<file path="src/rtl/next_pc_unit_pkg.sv">
// next_pc_unit_pkg: shared constants for the next-PC unit and its return-address stack.
// Latency: n/a (constants only).
// Backpressure: n/a.
package next_pc_unit_pkg;

  localparam int DEFAULT_ADDR_WIDTH  = 32;
  localparam int DEFAULT_RAS_DEPTH   = 8;
  localparam int DEFAULT_RAS_PTR_W   = 3;
  // PC+4 plus this offset skips the delay slot, giving PC+8 as the link.
  localparam int DEFAULT_LINK_OFFSET = 4;

  // MIPS return-address register ($ra).
  localparam logic [4:0] REG_RA = 5'd31;

endpackage

</file>
<file path="src/rtl/next_pc_unit_ras.sv">
// ras_stack: circular return-address stack with a push/pop/top interface.
// Latency: push/pop take effect at the next edge; top is combinational from the current state.
// Backpressure: stall freezes the pointer, count and entries; push and pop are ignored while stalled.
// Ports: clk/rst_n (async active-low), stall, push + push_data, pop, top (current top entry), count.
module ras_stack
  import next_pc_unit_pkg::*;
#(
  parameter int ADDR_WIDTH = DEFAULT_ADDR_WIDTH,
  parameter int DEPTH      = DEFAULT_RAS_DEPTH,
  parameter int PTR_W      = DEFAULT_RAS_PTR_W
) (
  input  logic                  clk,
  input  logic                  rst_n,
  input  logic                  stall,
  input  logic                  push,
  input  logic [ADDR_WIDTH-1:0] push_data,
  input  logic                  pop,
  output logic [ADDR_WIDTH-1:0] top,
  output logic [PTR_W:0]        count
);

  localparam logic [PTR_W-1:0] PTR_ONE = PTR_W'(1);
  localparam logic [PTR_W:0]   CNT_ONE = (PTR_W + 1)'(1);
  localparam logic [PTR_W:0]   CNT_MAX = (PTR_W + 1)'(DEPTH);

  logic [ADDR_WIDTH-1:0] mem [DEPTH];
  // ptr is the next write slot; the top of stack sits one below it.
  logic [PTR_W-1:0]      ptr;

  assign top = mem[ptr - PTR_ONE];

  always_ff @(posedge clk or negedge rst_n) begin
    if (!rst_n) begin
      ptr   <= '0;
      count <= '0;
      for (int i = 0; i < DEPTH; i++) begin
        mem[i] <= '0;
      end
    end else if (!stall) begin
      if (push) begin
        // When full, ptr already points at the oldest entry, so the
        // write overwrites it and the count stays saturated.
        mem[ptr] <= push_data;
        ptr      <= ptr + PTR_ONE;
        if (count != CNT_MAX) begin
          count <= count + CNT_ONE;
        end
      end else if (pop && (count != '0)) begin
        ptr   <= ptr - PTR_ONE;
        count <= count - CNT_ONE;
      end
    end
  end

endmodule

</file>
<file path="src/rtl/next_pc_unit.sv">
// next_pc_unit: jump / jump-register / branch target calculator with a return-address stack.
// Latency: 1 cycle from an accepted decode instruction to Redirect/NextInstructionAddress/RAS flags.
// Backpressure: Stall holds every register and the RAS; Flush squashes the accepting instruction.
// Ports: CLOCK, RESET (async active-low); decode inputs Valid/Stall/Flush, Instr_PC_Plus4, Instruction,
//        control decode Jump/JumpRegister/Link/Branch/BranchTaken, rs value/index RegisterValue/Register;
//        outputs NextInstructionAddress, Redirect, RAS_Hit, RAS_Mispredict (registered), RAS_Count.
module next_pc_unit
  import next_pc_unit_pkg::*;
#(
  parameter int ADDR_WIDTH  = DEFAULT_ADDR_WIDTH,
  parameter int RAS_DEPTH   = DEFAULT_RAS_DEPTH,
  parameter int RAS_PTR_W   = DEFAULT_RAS_PTR_W,
  parameter int LINK_OFFSET = DEFAULT_LINK_OFFSET
) (
  input  logic                  CLOCK,
  input  logic                  RESET,
  input  logic                  Valid,
  input  logic                  Stall,
  input  logic                  Flush,
  input  logic [ADDR_WIDTH-1:0] Instr_PC_Plus4,
  input  logic [31:0]           Instruction,
  input  logic                  Jump,
  input  logic                  JumpRegister,
  input  logic                  Link,
  input  logic                  Branch,
  input  logic                  BranchTaken,
  input  logic [ADDR_WIDTH-1:0] RegisterValue,
  input  logic [4:0]            Register,
  output logic [ADDR_WIDTH-1:0] NextInstructionAddress,
  output logic                  Redirect,
  output logic                  RAS_Hit,
  output logic                  RAS_Mispredict,
  output logic [RAS_PTR_W:0]    RAS_Count
);

  logic                  accept;
  logic                  ras_pop;
  logic                  ras_push;
  logic [ADDR_WIDTH-1:0] jump_target;
  logic [ADDR_WIDTH-1:0] branch_offset;
  logic [ADDR_WIDTH-1:0] branch_target;
  logic [ADDR_WIDTH-1:0] target;
  logic [ADDR_WIDTH-1:0] link_addr;
  logic [ADDR_WIDTH-1:0] ras_top;
  logic [RAS_PTR_W:0]    ras_count;
  logic                  unused_opcode;

  // The opcode field is decoded upstream; only the immediates are used here.
  assign unused_opcode = ^Instruction[31:26];

  assign accept = Valid & ~Stall & ~Flush;

  // jalr $31 writes $ra rather than returning through it, so it only pushes.
  assign ras_pop  = accept & JumpRegister & (Register == REG_RA) & ~Link;
  assign ras_push = accept & Link & (Jump | JumpRegister);

  // Jump region keeps the PC bits above the 28-bit pseudo-direct field.
  if (ADDR_WIDTH > 28) begin : g_jump_region
    assign jump_target = {Instr_PC_Plus4[ADDR_WIDTH-1:28], Instruction[25:0], 2'b00};
  end else begin : g_jump_flat
    assign jump_target = {Instruction[25:0], 2'b00};
  end

  assign branch_offset = {{(ADDR_WIDTH - 18){Instruction[15]}}, Instruction[15:0], 2'b00};
  assign branch_target = Instr_PC_Plus4 + branch_offset;
  assign link_addr     = Instr_PC_Plus4 + ADDR_WIDTH'(LINK_OFFSET);

  always_comb begin
    target = branch_target;
    if (Jump) begin
      target = jump_target;
    end else if (JumpRegister) begin
      target = RegisterValue;
    end
  end

  always_ff @(posedge CLOCK or negedge RESET) begin
    if (!RESET) begin
      NextInstructionAddress <= '0;
      Redirect               <= 1'b0;
      RAS_Hit                <= 1'b0;
      RAS_Mispredict         <= 1'b0;
    end else if (!Stall) begin
      if (accept) begin
        NextInstructionAddress <= target;
        Redirect               <= Jump | JumpRegister | (Branch & BranchTaken);
        // The stack only advises; the redirect always uses the real rs value.
        RAS_Hit                <= ras_pop & (ras_count != '0);
        RAS_Mispredict         <= ras_pop & (ras_count != '0) & (ras_top != RegisterValue);
      end else begin
        // Flushed or empty slot: drop the flags, keep the last address.
        Redirect       <= 1'b0;
        RAS_Hit        <= 1'b0;
        RAS_Mispredict <= 1'b0;
      end
    end
  end

  ras_stack #(
    .ADDR_WIDTH (ADDR_WIDTH),
    .DEPTH      (RAS_DEPTH),
    .PTR_W      (RAS_PTR_W)
  ) u_ras (
    .clk       (CLOCK),
    .rst_n     (RESET),
    .stall     (Stall),
    .push      (ras_push),
    .push_data (link_addr),
    .pop       (ras_pop),
    .top       (ras_top),
    .count     (ras_count)
  );

  assign RAS_Count = ras_count;

endmodule

</file>
<file path="config.mk">
export PLATFORM = ihp-sg13g2
export DESIGN_NAME = next_pc_unit
export DESIGN_NICKNAME = d
export VERILOG_FILES = /design/src/rtl/next_pc_unit_pkg.sv /design/src/rtl/next_pc_unit_ras.sv /design/src/rtl/next_pc_unit.sv
export SDC_FILE = /design/constraint.sdc
export NUM_CORES = 1
export LEC_CHECK = 0
export BUFFER_PORTS_ARGS = -buffer_cell sg13g2_buf_4
export CAP_MARGIN = 0
export CORE_MARGIN = 18
export CORE_UTILIZATION = 60
export CTS_CLUSTER_DIAMETER = 100
export DETAILED_ROUTE_END_ITERATION = 12
export HOLD_SLACK_MARGIN = 0.05
export PLACE_DENSITY = 0.83
export SYNTH_ARGS = -nofsm -noshare
export SYNTH_HDL_FRONTEND = slang
export SYNTH_SLANG_ARGS = --single-unit
</file>
<file path="constraint.sdc">
create_clock -name CLOCK -period 3 [get_ports CLOCK]
set_clock_uncertainty 0.15 [all_clocks]
set_input_delay 0.15 -clock CLOCK [delete_from_list [all_inputs] [get_ports CLOCK]]
set_output_delay 0.15 -clock CLOCK [all_outputs]
set_load 0.02 [all_outputs]
</file>
After elaboration in Yosys (flattened, before gate mapping) --
Index checks and enable logic that the tools add are counted.
Storage, ports and cells: latch bits 0, flip-flop bits (word level) 298, memories kept 0, ROM bits 0, output and inout port bits 39, bits in writable memories 0, bits of input ports 111
Operators by class: $mul 0, mux-type cells 16, divide/modulo/power cells 0, magnitude comparators 3, reductions and logical operators 8, equal/unequal tests 4, bitwise gates (word level) 17, add/subtract/negate cells 6, shift operators 0
Operators with widths (number):
- $bwmux W256 | 1
- $mux W32 | 5
- $bmux W32 S3 | 1
- $demux W32 S3 | 1
- $add A32 B3 Y32 const B | 1
- $add A32 B32 Y32 | 1
- $ne A32 B32 Y1 | 1
- $mux W4 | 3
- $and A1 B1 Y1 | 10
- $ge A4 B4 Y1 const B | 2
- $not A3 Y4 | 2
- $mux W3 | 2
- $reduce_and A2 Y1 | 3
- $eq A5 B5 Y1 const B | 1
- $add A4 B1 Y4 const B | 1
- $lt A4 B1 Y1 const B | 1
- $ne A4 B4 Y1 const B | 1
- $reduce_bool A4 Y1 | 1
- $sub A4 B1 Y4 const B | 1
- $add A3 B1 Y3 const B | 1
- $mux W1 | 3
- $not A1 Y1 | 3
- $reduce_and A3 Y1 | 1
- $sub A3 B1 Y3 const B | 1
- other kinds (4) | 6

Longest topological paths before layout --
word-level depth 9, depth in mapped cells 17, depth with buffers taken out 10

Hierarchy --
From an unflattened synthesis, not the netlist that was laid out.
Second synthesis, totals: cell total of the unflattened synthesis 1473, area total of the unflattened synthesis 30370.0 µm²
By module, submodules not included:
- ras_stack | cells each 819, times used 1, area an instance 22204.2 µm²
- next_pc_unit | cells each 654, times used 1, area an instance 8165.9 µm²

Worst setup path after synthesis --
Ideal clock, no wire load.
kind input port to flip-flop, start point in Instr_PC_Plus4[5], end point reg u_ras.mem[62] (netlist name), cell stages on the path 17, path slack 0.761 ns, arrival time 1.961 ns, buffers on the path 7, required time 2.722 ns, path through buf_8 > and4_1 > buf_8 > and3_2 > buf_8 > and4_1 > and4_1 > buf_4 > nand3_1 > nor2_2 > buf_8 > nand4_1 > buf_4 > nor3_2 > xnor2_1 > buf_8 > a21oi_1
On the way: longest elaborated chain between the ends 2
RTL lines:
- start: declaration | line next_pc_unit.sv:20 | input logic [ADDR_WIDTH-1:0] Instr_PC_Plus4,
- $add A32 B3 Y32 | line next_pc_unit.sv:66 | assign link_addr = Instr_PC_Plus4 + ADDR_WIDTH'(LINK_OFFSET);
- $bwmux W256 | line next_pc_unit_ras.sv:43 | mem[ptr] <= push_data;
- end signal: indexed assignment | line next_pc_unit_ras.sv:43
- end: declaration | line next_pc_unit_ras.sv:26 | logic [ADDR_WIDTH-1:0] mem [DEPTH];
No other way between the ends. A chain may end at the register's enable or synchronous reset.

Worst setup path in the final report --
start point in Instruction[1], end point reg NextInstructionAddress[21]
On the way: longest elaborated chain between the ends 3
RTL lines:
- start: declaration | line next_pc_unit.sv:21 | input logic [31:0] Instruction,
- $add A32 B32 Y32 | line next_pc_unit.sv:65 | assign branch_target = Instr_PC_Plus4 + branch_offset;
- $mux W32 | line next_pc_unit.sv:72 | end else if (JumpRegister) begin
- $mux W32 | line next_pc_unit.sv:70 | if (Jump) begin
- end signal: assignment | line next_pc_unit.sv:85 | NextInstructionAddress <= target;
- end: declaration | line next_pc_unit.sv:29 | output logic [ADDR_WIDTH-1:0] NextInstructionAddress,
No other way between the ends.

==> flow_metrics.tcl <==
set metrics [dict create \
    finalCritPeriodShare_pct 96.1 \
    reg2reg_to "RAS_Mispredict" \
    r2r_setup_slack_ps 590 \
    rows 58 \
    ioPinCount 150 \
    grt_overflow 0 \
    tapcell.inserted 0 \
    path_max_fanout 6 \
    status "finished, final reports clean" \
    grt_usage_pct 13.1 \
    dieArea_um2 66700 \
    reg2reg_depth 9 \
    clk_latency_ps 310 \
    p_leak_uw 1.17 \
    wl_per_cell_um 34.6 \
    fp.coreArea_um2 48600 \
    ys_warn_count 1 \
    netlist_top_cells_count "dfrbpq_1 (298), nand2_1 (238), o21ai_1 (234), buf_1 (161), nor2_1 (124)" \
    synth_area_um2 29600 \
    synth_top_cell_by_area "dfrbpq_1" \
    period_minus_slack_ps 2880 \
    grt_max_degree 9 \
    max_freq_mhz 347 \
    synth.net_count 1794 \
    clockRootBuffer "buf_8" \
    start_kind "primary input" \
    fanout_violations 0 \
    nNetsFinal 2066 \
    dieHeight_um 258 \
    cts_buffer_depth 3 \
    p_seq_share_pct 52.4 \
    multi_input_area_um2 13100 \
    grt_pass1_wl_um 103000 \
    htreeDepth 3 \
    arrival_ps 2930 \
    syn_inst 1683 \
    drt_iter0_markers 1255 \
    placed_area_um2 31500 \
    hold_viol 0 \
    viasPerCell 7.30 \
    num_antenna_cells 0 \
    ant_nets 0 \
    drc 0 \
    port_buffers 143 \
    setup_ws_ps 116 \
    ys_ff_latch 298 \
    synth_top_cell_area_share_pct 49.2 \
    slew_violations 0 \
    switching_share_pct 22.6 \
    yosysUniqueCellTypes 35 \
    worst_ep_required_time_ps 3050 \
    peakVddDrop_v 0.00642 \
    ys_seq_area_share_pct 49.2 \
    fin_area_um2 34800 \
    die_x_um 258 \
    setup-violations-final 0 \
    fin_setup_tns_ps 0 \
    dp_slack_ps 301 \
    drive_above_1_share_pct 11.2 \
    rsz0062_at_grt "yes" \
    dr.pass1.iters 5 \
    power_frac_comb_pct 24.8 \
    internal_power_uw 11400 \
    area_delta_synth_final_pct 17.4 \
    synth.avg_cell_area_um2 17.6 \
    cts.clk_slew.worst_paths_ps 30 \
    max_slew_margin_pct 78.2 \
    regArea_um2 14600 \
    worst_slew_pin_slew_ps 546 \
    synth_top_cells_by_area "dfrbpq_1 (49%), mux4_1 (8.2%), o21ai_1 (7.2%)" \
    power_frac_clock_pct 22.9 \
    hp-class "in -> async" \
    fillers 1913 \
    grt_pass1_vias 13643 \
    drt-total-wl_um 67700 \
    place_hpwl_um 49700 \
    critical_path_class "in -> reg" \
    yosysMostFrequentCell "dfrbpq_1" \
    r2r_start "u_ras.ptr[0]" \
    initial_core_util_pct 61.0 \
    cts_buffers 47 \
    cts.sinks 298 \
    power_switching_uw 3330 \
    maxCapViolations 0 \
    gp_congestion 0.463 \
    cts_tree "built" \
    antenna_found_initial 0 \
    p_per_area_nw_per_um2 424 \
    ys.flop_type "dfrbpq_1" \
    cp-end-kind "register" \
    num_vias 14279 \
]
cell type report:
type | count | area share (%)
Clock buffer | 50 | 5.96
Timing Repair Buffer | 424 | 13.9
Inverter | 39 | 0.610
Sequential cell | 298 | 42.0
Multi-Input combinational cell | 1145 | 37.5
placed cells by master (no fill, tap or decap), types with 17 or more instances in the layout:
cell type,netlist,final
inv_1,39,39
nand4_1,18,18
and2_1,18,18
buf_16,0,41
a21oi_1,103,103
dlygate4sd3_1,0,74
mux4_1,64,64
o21ai_1,234,234
nand2b_1,17,17
dfrbpq_1,298,298
nand2_1,238,238
xor2_1,20,20
a22oi_1,21,21
nand3_1,22,22
nor3_1,32,32
a221oi_1,21,21
mux2_1,55,55
xnor2_1,75,75
nor2_1,124,124
buf_4,17,147
buf_1,161,194
worst max-delay path, cell delays in order:
cell           delay (ps)
dlygate4sd3_1         380
buf_4                 100
or2_1                 100
a221oi_1              220
or2_1                 150
a221oi_1              110
buf_2                 130
nor4_2                170
nor3_2                120
nor2_1                210
nand4_1               170
o21ai_1               110
dlygate4sd3_1         390
nor3_1                 40
dlygate4sd3_1         380
power by group through the flow:
stage          Combinational (µW)  Sequential, µW  Clock, µW
2_1_floorplan                2550            7600          0
3_3_place_gp                 3320            7670          0
3_5_place_dp                 3440            7730          0
4_1_cts                      3590            7710       3350
5_1_grt                      3880            7810       3480
6_report                     3650            7730       3380
stage by stage:
step / utilization [%] / power (µW) / std cells / hold slack [ps]
floorplan: - / 10100 / 1683 / 95.6
global placement: 64.7 / 11000 / 1827 / 121
detailed placement: 64.7 / 11200 / 1827 / 125
CTS: 71.5 / 14700 / 1951 / 54.9
global route: 71.6 / 15200 / 1956 / 57.4
finish: 71.6 / 14800 / 1956 / 82.3
cell families (layout without fill, tap and decap cells):
family / Yosys count / count (layout) / share of synthesized area, %
buffers and inverters: 240 / 513 / 6.68
XOR/XNOR: 95 / 95 / 4.65
multiplexers: 119 / 119 / 11.6
AND/OR/NAND/NOR: 539 / 539 / 15.2
AO/OA/AOI/OAI: 392 / 392 / 12.7
flip-flops: 298 / 298 / 49.2
sequential cells by signal (all words and copies together) (netlist names):
name	cells
RAS_Mispredict	1
Redirect	1
u_ras.mem	256
u_ras.count	4
u_ras.ptr	3
RAS_Hit	1
NextInstructionAddress	32
worst max-delay path by stage:
stage                      start                    endpoint  slack, ps  cells after the start
6_report          Instruction[1]  NextInstructionAddress[21]        120                     15
5_1_grt        Instr_PC_Plus4[2]  NextInstructionAddress[13]         -8                     15
4_1_cts           Instruction[4]  NextInstructionAddress[13]         60                     15
3_5_place_dp   Instr_PC_Plus4[4]              u_ras.mem[151]        300                     12
3_3_place_gp   Instr_PC_Plus4[5]               u_ras.mem[55]        350                     12
2_1_floorplan  Instr_PC_Plus4[5]               u_ras.mem[62]        760                     17
per-layer routing:
layer / global-route usage, % / wire, µm / vias up
Metal1: - / - / 6660
Metal2: 34.9 / 35400 / 6954
Metal3: 18.7 / 27900 / 659
Metal4: 0.780 / 4290 / 6
Metal5: 0 / 48 / -
what timing repair did:
item / 4_1_cts / 5_1_grt
endpoints found under the setup margin: 0 / 5
endpoints found under the hold margin: 41 / 0
hold buffers: 74 / 0
resized for setup: 0 / 1
setup buffers: 0 / 5
(Power assumes the default switching activity.)
